==> config.mk <==
export PLATFORM = ihp-sg13g2
export DESIGN_NAME = odd_seq_sched
export DESIGN_NICKNAME = d
export VERILOG_FILES = /design/src/rtl/odd_seq_sched.sv
export SDC_FILE = /design/constraint.sdc
export NUM_CORES = 1
export LEC_CHECK = 0
export ABC_AREA = 1
export BUFFER_PORTS_ARGS = -buffer_cell sg13g2_buf_4
export CORE_UTILIZATION = 25
export DETAILED_ROUTE_END_ITERATION = 16
export SYNTH_ARGS = -nofsm -noshare
export SYNTH_HDL_FRONTEND = slang
export SYNTH_SLANG_ARGS = --single-unit
==> constraint.sdc <==
create_clock -name clk -period 1.2 [get_ports clk]
set_clock_uncertainty 0.1 [all_clocks]
set_input_delay 0.24 -clock clk [delete_from_list [all_inputs] [get_ports clk]]
set_output_delay 0.24 -clock clk [all_outputs]
set_load 0.01 [all_outputs]
==> src/rtl/odd_seq_sched.sv <==
// Two-requester burst scheduler around one shared odd-value generator.
// A round-robin pick in IDLE starts a burst; RUN streams len+1 consecutive odd values.
module odd_seq_sched #(
  parameter int WIDTH = 8,
  parameter int LEN_W = 4
) (
  input  logic             clk,
  input  logic             rst_n,
  input  logic             req0_valid,
  input  logic [LEN_W-1:0] req0_len,
  output logic             req0_ready,
  input  logic             req1_valid,
  input  logic [LEN_W-1:0] req1_len,
  output logic             req1_ready,
  output logic             out_valid,
  output logic [WIDTH-1:0] out_data,
  output logic             out_owner,
  output logic             out_last,
  input  logic             out_ready,
  output logic             busy
);

  typedef enum logic {IDLE, RUN} state_t;
  typedef struct packed {
    logic             valid;
    logic [LEN_W-1:0] len;
  } req_t;

  state_t           state, state_nxt;
  req_t [1:0]       req;
  logic [WIDTH-1:0] cnt;
  logic [LEN_W-1:0] rem;
  logic             owner, rr;
  logic             win, grant, beat, last;

  assign req[0] = '{valid: req0_valid, len: req0_len};
  assign req[1] = '{valid: req1_valid, len: req1_len};

  // rr only breaks ties; a lone requester always wins
  always_comb begin
    win = req[1].valid;
    if (req[0].valid && req[1].valid) win = rr;
  end

  assign grant = (state == IDLE) && (req[0].valid || req[1].valid);
  assign last  = (rem == '0);
  assign beat  = (state == RUN) && out_ready;

  always_ff @(posedge clk or negedge rst_n) begin
    if (!rst_n) state <= IDLE;
    else        state <= state_nxt;
  end

  always_comb begin
    state_nxt = state;
    case (state)
      IDLE:    if (grant)        state_nxt = RUN;
      RUN:     if (beat && last) state_nxt = IDLE;
      default:                   state_nxt = IDLE;
    endcase
  end

  // Generator state survives across bursts so no value repeats before wrap
  always_ff @(posedge clk or negedge rst_n) begin
    if (!rst_n) begin
      cnt   <= WIDTH'(1);
      rem   <= '0;
      owner <= 1'b0;
      rr    <= 1'b0;
    end else if (grant) begin
      owner <= win;
      rem   <= req[win].len;
      rr    <= ~win;
    end else if (beat) begin
      cnt <= cnt + WIDTH'(2);
      rem <= rem - LEN_W'(1);
    end
  end

  always_comb begin
    req0_ready = grant && !win;
    req1_ready = grant &&  win;
    out_valid  = (state == RUN);
    out_last   = (state == RUN) && last;
    busy       = (state == RUN);
    out_data   = cnt;
    out_owner  = owner;
  end

endmodule

==> results of run 1 <==
## routing by layer
layer	up-vias	track usage, %	part of all wire (%)
Metal1	343	-	-
Metal2	283	8.95	61
Metal3	12	4.00	37
Metal4	0	0	1.7
Metal5	-	0	0
## kinds of logic (layout without fill, tap and decap cells)
| family | count (synthesis) | in the layout | share of synthesized area (%) |
|---|---|---|---|
| buffers and inverters | 11 | 39 | 5.31 |
| AND/OR/NAND/NOR | 47 | 47 | 31.2 |
| XOR/XNOR | 5 | 5 | 5.44 |
| AO/OA/AOI/OAI | 8 | 8 | 6.12 |
| other | 1 | 1 | 0.544 |
| flip-flops | 14 | 14 | 51.4 |
## state kept, by name (all words and copies together), names as in the netlist
signal and flops:
out_owner 1, rem 4, out_data 7, busy 1, rr 1
## tightest hold or removal path, delay by kind of cell
family,cells,cell delay (ps)
buffers and inverters,1,60
AOI/OAI and AO/OA,1,50
and+or+nand+nor,1,30
## through the flow
stage          std cells  area [um2]  utilization, %
6_report             114        1760            35.8
5_1_grt              114        1760            35.8
4_1_cts              114        1750            35.5
3_5_place_dp         111        1700            34.4
3_3_place_gp         111        1700            34.4
2_1_floorplan         86        1330               -
## final cells by class
cell class | count | area [um2] | area share (%)
multi-input combinational | 60 | 584 | 33.1
sequential | 14 | 689 | 39.1
timing repair buffer | 27 | 379 | 21.5
tie | 1 | 7.26 | 0.412
clock buffer | 3 | 43.5 | 2.47
inverter | 9 | 59.9 | 3.40
## cells in the mapped netlist
cell type        instances  area (um2)
sg13g2_nand3_1           7        63.5
sg13g2_o21ai_1           1        9.07
sg13g2_nor2_2            5        54.4
sg13g2_nand2_2           4        43.5
sg13g2_nand3b_1          1        12.7
sg13g2_nand2b_1          1        9.07
sg13g2_nor3_1            1        9.07
sg13g2_inv_2             1        7.26
sg13g2_nor2b_1           5        45.4
sg13g2_dfrbpq_1         14         686
sg13g2_inv_4             1        10.9
sg13g2_nand2_1          13        94.3
sg13g2_tiehi             1        7.26
sg13g2_a21oi_1           4        36.3
sg13g2_inv_1             7        38.1
sg13g2_xor2_1            2        29.0
sg13g2_a21o_1            2        25.4
sg13g2_nor2_1            7        50.8
sg13g2_buf_1             2        14.5
sg13g2_a22oi_1           1        10.8
sg13g2_nand4_1           3        32.7
sg13g2_xnor2_1           3        43.5
## repair_timing
item | CTS | global route
gates resized for setup | 1 | 6
setup endpoints to repair | 1 | 3
setup buffers | 0 | 0
## power groups by stage
stage | logic [uW] | clock network (uW) | registers [uW]
finish | 583 | 188 | 1060
global route | 645 | 214 | 1080
CTS | 589 | 197 | 1050
detailed placement | 579 | 0 | 1060
global placement | 579 | 0 | 1060
floorplan | 283 | 0 | 1060
## worst paths after layout
path,from,to,slack [ps],depth (start not counted)
max in group asynchronous,rst_n,out_data[3]$_DFFE_PN0P_,630,2
min,req0_len[0],rem[0]$_DFFE_PN0P_,130,3
max reg2reg,busy$_DFF_PN0_,rem[1]$_DFFE_PN0P_,250,7
max,busy$_DFF_PN0_,req0_ready,70,4
min reg2reg,out_data[7]$_DFFE_PN0P_,out_data[7]$_DFFE_PN0P_,190,1
min in group asynchronous,rst_n,busy$_DFF_PN0_,180,1
==> results.cfg, run 1 <==
[global_route]
grt_pass1_wl_mm = 4.01
grt_start_max_net_pins = 9
antenna_violations_before_repair = 0
grt_pass1_vias = 634
globalRoute.totalOverflow = 0
grtUsageTotal_pct = 3.07

[power_and_ir_drop]
pwr-share-comb_pct = 31.9
power_frac_clock_pct = 10.3
seq_power_share_pct = 57.9
switching_share_pct = 25.7
powerDensity_mw_per_mm2 = 1040
net-switching-power_uw = 471
total_power_uw = 1830
leakage_uw = 0.207
ir_drop_mv = 3.92
internal-power_uw = 1360

[timing]
max_clock_freq_mhz = 885
slew_at_the_pin_with_the_worst_max_slew_slack_ps = 113
layout_min_cycle_time_ps = 1130
fin_hold_ws_ps = 135
max_slew_margin_pct = 95.5
final_setup_vio_count = 0
layout_worst_path_cycle_share_pct = 94.1
timing.final.hold_violations = 0
report.final.slew_viol_count = 0
max_fanout_violation_count = 0
worst_slack_ps = 70.3
final.setup.tns_ps = 0
grt_setup_unrepaired = false

[clock_network]
cts_max_path_buffers = 2
cts_num_sinks = 14
cts_hold_buffers = 0
tritoncts = done
worstSkewPairLatency_ps = 180
cts_made_buffers = 3
cts.reportedPaths.clkPinSlew_ps = 50
cts.root.buffer_cell = sg13g2_buf_4
htree_levels = 1

[critical_path]
critical_path.max_fanout = 7
crit_top_cell = sg13g2_nor2_2
critPathKind = flop to primary output
cell_with_the_largest_stage_delay_on_the_worst_path = sg13g2_dfrbpq_2
kind_of_capture_point_of_the_worst_setup_path = primary output
critical-path-top-delay-family = flip-flops
max_stage_delay_ps = 220
timing.critical_path.from_type = flop
crit_chain = nor2_2 -> inv_4 -> nor2_2 -> buf_4
cp.buffers_inverters = 2
timing.critical_path.required_ps = 860
crit_arrival_ps = 790

[synth]
yosys_register_bits = 14
ys.warnings.count = 1
post_synth_inst_count = 86
syn_avg_cell_area_um2 = 15.5
synth.yosys.seq_area_share_pct = 51.4
syn_area_mm2 = 0.00133
synth_nets = 99
synth_cell_types = 22

[finish]
layout-area-overhead-vs-synth_pct = 32.2
final.fill_count = 332
fraction_of_layout_instances_using_a_drive_strength_above_1_pct = 41.2
most_frequent_standard_cell_in_the_layout_excluding_fill_and_tap_cells = sg13g2_buf_4
final_nets = 129
mostFrequentLayoutCells = 28 x sg13g2_buf_4, 12 x sg13g2_dfrbpq_1, 11 x sg13g2_nand2_1
num_antenna_cells = 0

[floorplan]
taps = 0
core_area_mm2 = 0.00493
initial_core_util_pct = 27.0
dieHeight_um = 108
rows = 18
die-area_mm2 = 0.0117
num_io_pins = 27
die_w_um = 108

[routing]
detail_route.iter0.violations = 60
vias = 638
postRouteWirelength_mm = 2.54
wl_metal4_um = 42
average_wire_length_per_cell_after_detail_routing_um = 22.2
drt_drc_violations_left = 0
route.metal3.wl_um = 947
drtAntennaViolNets = 0
metal2_length_mm = 1.55
firstDrtPassIters = 4
via_per_inst = 5.60

[job]
max_cap_violation_count = 0

[placement]
dp_slack_ps = 134
detailed_place_hpwl_mm = 2.08
port_buffers = 25
gpl.final_weighted_congestion = 0.478

[min_path]
hp-class = input port to flop

[outcome]
outcome = finished clean
(Power assumes the default switching activity.)
==> inputs of run 2 (changes only) <==
==> constraint.sdc (replaced) <==
create_clock -name clk -period 1.4 [get_ports clk]
set_clock_uncertainty 0.1 [all_clocks]
set_input_delay 0.28 -clock clk [delete_from_list [all_inputs] [get_ports clk]]
set_output_delay 0.28 -clock clk [all_outputs]
set_load 0.01 [all_outputs]
==> results.cfg, run 2 (synthesized netlist as in run 1, its figures left out) <==
[outcome]
outcome = finished clean

[critical_path]
critPathKind = flop to primary output
crit_arrival_ps = 880
timing.rr.start = busy$_DFF_PN0_
timing.critical_path.from_type = flop
timing.rr.end = rem[1]$_DFFE_PN0P_
capturing_instance_or_port_of_the_critical_path = req0_ready
ff2ff_setup_slack_ps = 390
timing.reg2reg.worst_path_depth = 7
timing.critical_path.required_ps = 1020
startpoint = busy$_DFF_PN0_
critical_path.max_fanout = 7
kind_of_capture_point_of_the_worst_setup_path = primary output

[power_and_ir_drop]
switching_share_pct = 25.4
leakage_uw = 0.208
internal-power_uw = 1160
net-switching-power_uw = 394
seq_power_share_pct = 58.4
total_power_uw = 1550
power_frac_clock_pct = 10.0
pwr-share-comb_pct = 31.6
ir_drop_mv = 2.92
powerDensity_mw_per_mm2 = 894

[timing]
worst_slack_ps = 142
final_setup_vio_count = 0
report.final.slew_viol_count = 0
timing.final.hold_violations = 0
final.setup.tns_ps = 0
slew_at_the_pin_with_the_worst_max_slew_slack_ps = 219
max_slew_margin_pct = 91.3
layout_min_cycle_time_ps = 1260
max_fanout_violation_count = 0
grt_setup_unrepaired = false
max_clock_freq_mhz = 795
layout_worst_path_cycle_share_pct = 89.9

[routing]
detail_route.iter0.violations = 25
firstDrtPassIters = 2
metal2_length_mm = 1.54
vias = 612
average_wire_length_per_cell_after_detail_routing_um = 22.1
postRouteWirelength_mm = 2.50
drtAntennaViolNets = 0
drt_drc_violations_left = 0
route.metal3.wl_um = 934
via_per_inst = 5.42
wl_metal4_um = 28

[finish]
final.fill_count = 332
num_antenna_cells = 0
layout-area-overhead-vs-synth_pct = 29.9
most_frequent_standard_cell_in_the_layout_excluding_fill_and_tap_cells = sg13g2_buf_4
multiInputGateArea_um2 = 570
ff_latch_area_um2 = 686
max_ffs_per_register = 7
fraction_of_layout_instances_using_a_drive_strength_above_1_pct = 34.5
final_nets = 128
mostFrequentLayoutCells = 28 x sg13g2_buf_4, 14 x sg13g2_dfrbpq_1, 13 x sg13g2_nand2_1

[global_route]
antenna_violations_before_repair = 0
grt_start_max_net_pins = 9
grtUsageTotal_pct = 2.96
globalRoute.totalOverflow = 0
grt_pass1_vias = 642
grt_pass1_wl_mm = 3.97

[min_path]
hp-class = flop to flop

[clock_network]
cts_hold_buffers = 0
tritoncts = done
worstSkewPairLatency_ps = 170
cts.root.buffer_cell = sg13g2_buf_4
cts_resized = 0
htree_levels = 1
cts_setup_buffers = 0
cts_num_sinks = 14
cts.reportedPaths.clkPinSlew_ps = 50
cts_made_buffers = 3
cts_max_path_buffers = 2

[floorplan]
rows = 18
die-area_mm2 = 0.0117
initial_core_util_pct = 27.0
die_w_um = 108
core_area_mm2 = 0.00493
taps = 0
dieHeight_um = 108
num_io_pins = 27

[placement]
detailed_place_hpwl_mm = 2.14
gpl.final_weighted_congestion = 0.476
dp_slack_ps = 182
port_buffers = 25

[job]
max_cap_violation_count = 0
-- run 2: per-stage QoR --
step / util (%) / area (um2) / hold slack [ps] / instances
after CTS: 35.1 / 1730 / 189 / 113
final: 35.1 / 1730 / 190 / 113
after global routing: 35.1 / 1730 / 197 / 113
after floorplan: - / 1330 / 178 / 86
after global placement: 34.3 / 1690 / 173 / 110
after detailed placement: 34.3 / 1690 / 175 / 110
-- run 2: area by class of cell --
cell class                 instances  area share [%]
inverter                           9            3.25
tie                                1           0.419
clock buffer                       3            2.51
timing repair buffer              26            21.4
multi-input combinational         60            32.9
sequential                        14            39.6
-- run 2: layer usage --
layer | global-route usage [%] | up-vias | share of wire (%)
Metal2 | 8.66 | 265 | 61
Metal1 | - | 343 | -
Metal4 | 0 | 0 | 1.1
Metal3 | 3.85 | 4 | 37
Metal5 | 0 | - | 0
-- run 2: worst max-delay path, stage by stage, from the launching register on --
cell	delay, ps
sg13g2_dfrbpq_1	240
sg13g2_nor2_2	160
sg13g2_inv_4	70
sg13g2_nor2_2	110
sg13g2_buf_4	130
-- run 2: power groups by stage --
stage	registers, uW	logic [uW]	clock network, uW
3_5_place_dp	911	501	0
4_1_cts	906	503	162
6_report	904	489	156
3_3_place_gp	909	498	0
2_1_floorplan	913	243	0
5_1_grt	923	543	176
-- run 2: worst min-delay path by stage --
stage,startpoint,to,depth (start not counted)
floorplan,rem[2]$_DFFE_PN0P_,rem[2]$_DFFE_PN0P_,2
global placement,out_data[7]$_DFFE_PN0P_,out_data[7]$_DFFE_PN0P_,1
detailed placement,out_data[7]$_DFFE_PN0P_,out_data[7]$_DFFE_PN0P_,1
CTS,req0_len[0],rem[0]$_DFFE_PN0P_,3
global route,req0_len[0],rem[0]$_DFFE_PN0P_,3
finish,out_data[7]$_DFFE_PN0P_,out_data[7]$_DFFE_PN0P_,1
==> inputs of run 3 (changes only) <==
--- a/config.mk
+++ b/config.mk
@@ -9,6 +9,7 @@
 export BUFFER_PORTS_ARGS = -buffer_cell sg13g2_buf_4
 export CORE_UTILIZATION = 25
 export DETAILED_ROUTE_END_ITERATION = 16
+export PLACE_DENSITY = 0.5
 export SYNTH_ARGS = -nofsm -noshare
 export SYNTH_HDL_FRONTEND = slang
 export SYNTH_SLANG_ARGS = --single-unit
==> results.cfg, run 3 (synthesized netlist as in run 1, its figures left out) <==
[outcome]
outcome = finished clean

[routing]
detail_route.iter0.violations = 41
postRouteWirelength_mm = 2.49
via_per_inst = 5.49
drt_drc_violations_left = 0
firstDrtPassIters = 3
drtAntennaViolNets = 0
average_wire_length_per_cell_after_detail_routing_um = 22.1
vias = 620

[global_route]
grtUsageTotal_pct = 3.15
globalRoutemetal4Util_pct = 0
antenna_violations_before_repair = 0
grt_pass1_wl_mm = 4.15
grt_pass1_vias = 698
globalRoute.totalOverflow = 0
gr-max-usage-layer = Metal2
gr-usage-metal3_pct = 5.77
grt_start_max_net_pins = 9
metal2_usage_grt_pct = 6.96

[power_and_ir_drop]
leakage_uw = 0.209
powerDensity_mw_per_mm2 = 891
seq_power_share_pct = 58.2
pwr-share-comb_pct = 31.4
switching_share_pct = 25.2
total_power_uw = 1540
net-switching-power_uw = 388
internal-power_uw = 1150
ir_drop_mv = 6.66
power_frac_clock_pct = 10.4

[finish]
fraction_of_layout_instances_using_a_drive_strength_above_1_pct = 34.5
layout-area-overhead-vs-synth_pct = 29.9
mostFrequentLayoutCells = 28 x sg13g2_buf_4, 14 x sg13g2_dfrbpq_1, 13 x sg13g2_nand2_1
max_ffs_per_register = 7
ff_latch_area_um2 = 686
multiInputGateArea_um2 = 570
final.fill_count = 327
final_nets = 128
most_frequent_standard_cell_in_the_layout_excluding_fill_and_tap_cells = sg13g2_buf_4
post-route-cell-area_mm2 = 0.00173
num_antenna_cells = 0
final_standard_cell_utilization_of_the_core_pct = 35.1

[clock_network]
cts_resized = 0
cts.reportedPaths.clkPinSlew_ps = 50
cts_setup_buffers = 0
cts_made_buffers = 3
cts_hold_buffers = 0
htree_levels = 1
tritoncts = done
cts_num_sinks = 14
cts.root.buffer_cell = sg13g2_buf_4
cts_max_path_buffers = 2
worstSkewPairLatency_ps = 170

[critical_path]
cp.buffers_inverters = 2
cell_with_the_largest_stage_delay_on_the_worst_path = sg13g2_dfrbpq_1
crit_top_cell = sg13g2_nor2_2
max_stage_delay_ps = 230
timing.critical_path.from_type = flop
critical-path-top-delay-family = simple AND/OR/NAND/NOR gates
crit_chain = nor2_2 -> inv_4 -> nor2_2 -> buf_4
critPathKind = flop to primary output
critical_path.max_fanout = 7
timing.critical_path.required_ps = 1020
crit_arrival_ps = 880
kind_of_capture_point_of_the_worst_setup_path = primary output

[timing]
max_fanout_violation_count = 0
max_clock_freq_mhz = 793
final.setup.tns_ps = 0
layout_worst_path_cycle_share_pct = 90.1
timing.final.hold_violations = 0
grt_setup_unrepaired = false
layout_min_cycle_time_ps = 1260
final_setup_vio_count = 0
slew_at_the_pin_with_the_worst_max_slew_slack_ps = 234
max_slew_margin_pct = 90.7
report.final.slew_viol_count = 0
fin_hold_ws_ps = 184

[floorplan]
core_area_mm2 = 0.00493
taps = 0
initial_core_util_pct = 27.0
dieHeight_um = 108
rows = 18
die-area_mm2 = 0.0117
die_w_um = 108
num_io_pins = 27

[job]
max_cap_violation_count = 0

[placement]
cell_area_reported_after_detailed_placement_mm2 = 0.00169
gpl.final_weighted_congestion = 0.497
detailed_place_hpwl_mm = 2.12
port_buffers = 25

[min_path]
hp-class = input port to flop
[run 3: cell counts in the layout (fill, tap and decap cells not counted)]
No cell type changed its count.
[run 3: area by class of cell]
| cell class | instances | area share (%) |
|---|---|---|
| Clock buffer | 3 | 2.51 |
| Multi-Input combinational cell | 60 | 32.9 |
| Sequential cell | 14 | 39.6 |
| Tie cell | 1 | 0.419 |
| Inverter | 9 | 3.25 |
| Timing Repair Buffer | 26 | 21.4 |
[run 3: metrics by stage]
| step | std cells | setup slack [ps] |
|---|---|---|
| finish | 113 | 138 |
| global route | 113 | 62.2 |
| CTS | 113 | 130 |
| detailed placement | 110 | 177 |
| global placement | 110 | 216 |
| floorplan | 86 | 438 |
[run 3: worst register-to-register path, stage by stage (launching register included)]
cell and delay [ps]:
sg13g2_dfrbpq_1 250, sg13g2_nand2_2 130, sg13g2_inv_1 130, sg13g2_nand3b_1 100, sg13g2_nand2_1 50, sg13g2_nand2_1 50
sg13g2_nor2b_1 60, sg13g2_nor2_1 40
[run 3: final timing paths]
path / to / from / slack (ps) / depth (start not counted)
max in group asynchronous: out_data[5]$_DFFE_PN0P_ / rst_n / 690 / 2
min reg2reg: out_data[7]$_DFFE_PN0P_ / out_data[7]$_DFFE_PN0P_ / 190 / 1
min in group asynchronous: out_data[7]$_DFFE_PN0P_ / rst_n / 210 / 1
min: rem[0]$_DFFE_PN0P_ / req0_len[0] / 180 / 3
max: req0_ready / busy$_DFF_PN0_ / 140 / 4
max reg2reg: rem[1]$_DFFE_PN0P_ / busy$_DFF_PN0_ / 390 / 7
[run 3: power by group through the flow]
stage / clock, uW / combinational [uW] / sequential (uW)
after global routing: 177 / 544 / 921
after CTS: 164 / 499 / 903
after floorplan: 0 / 243 / 913
final: 161 / 484 / 898
after global placement: 0 / 497 / 913
after detailed placement: 0 / 505 / 906
[run 3: metal layers]
metal   up-vias  routed length, um
Metal5        -                  0
Metal2      276               1130
Metal3        4               1350
Metal1      340                  -
Metal4        0                 12
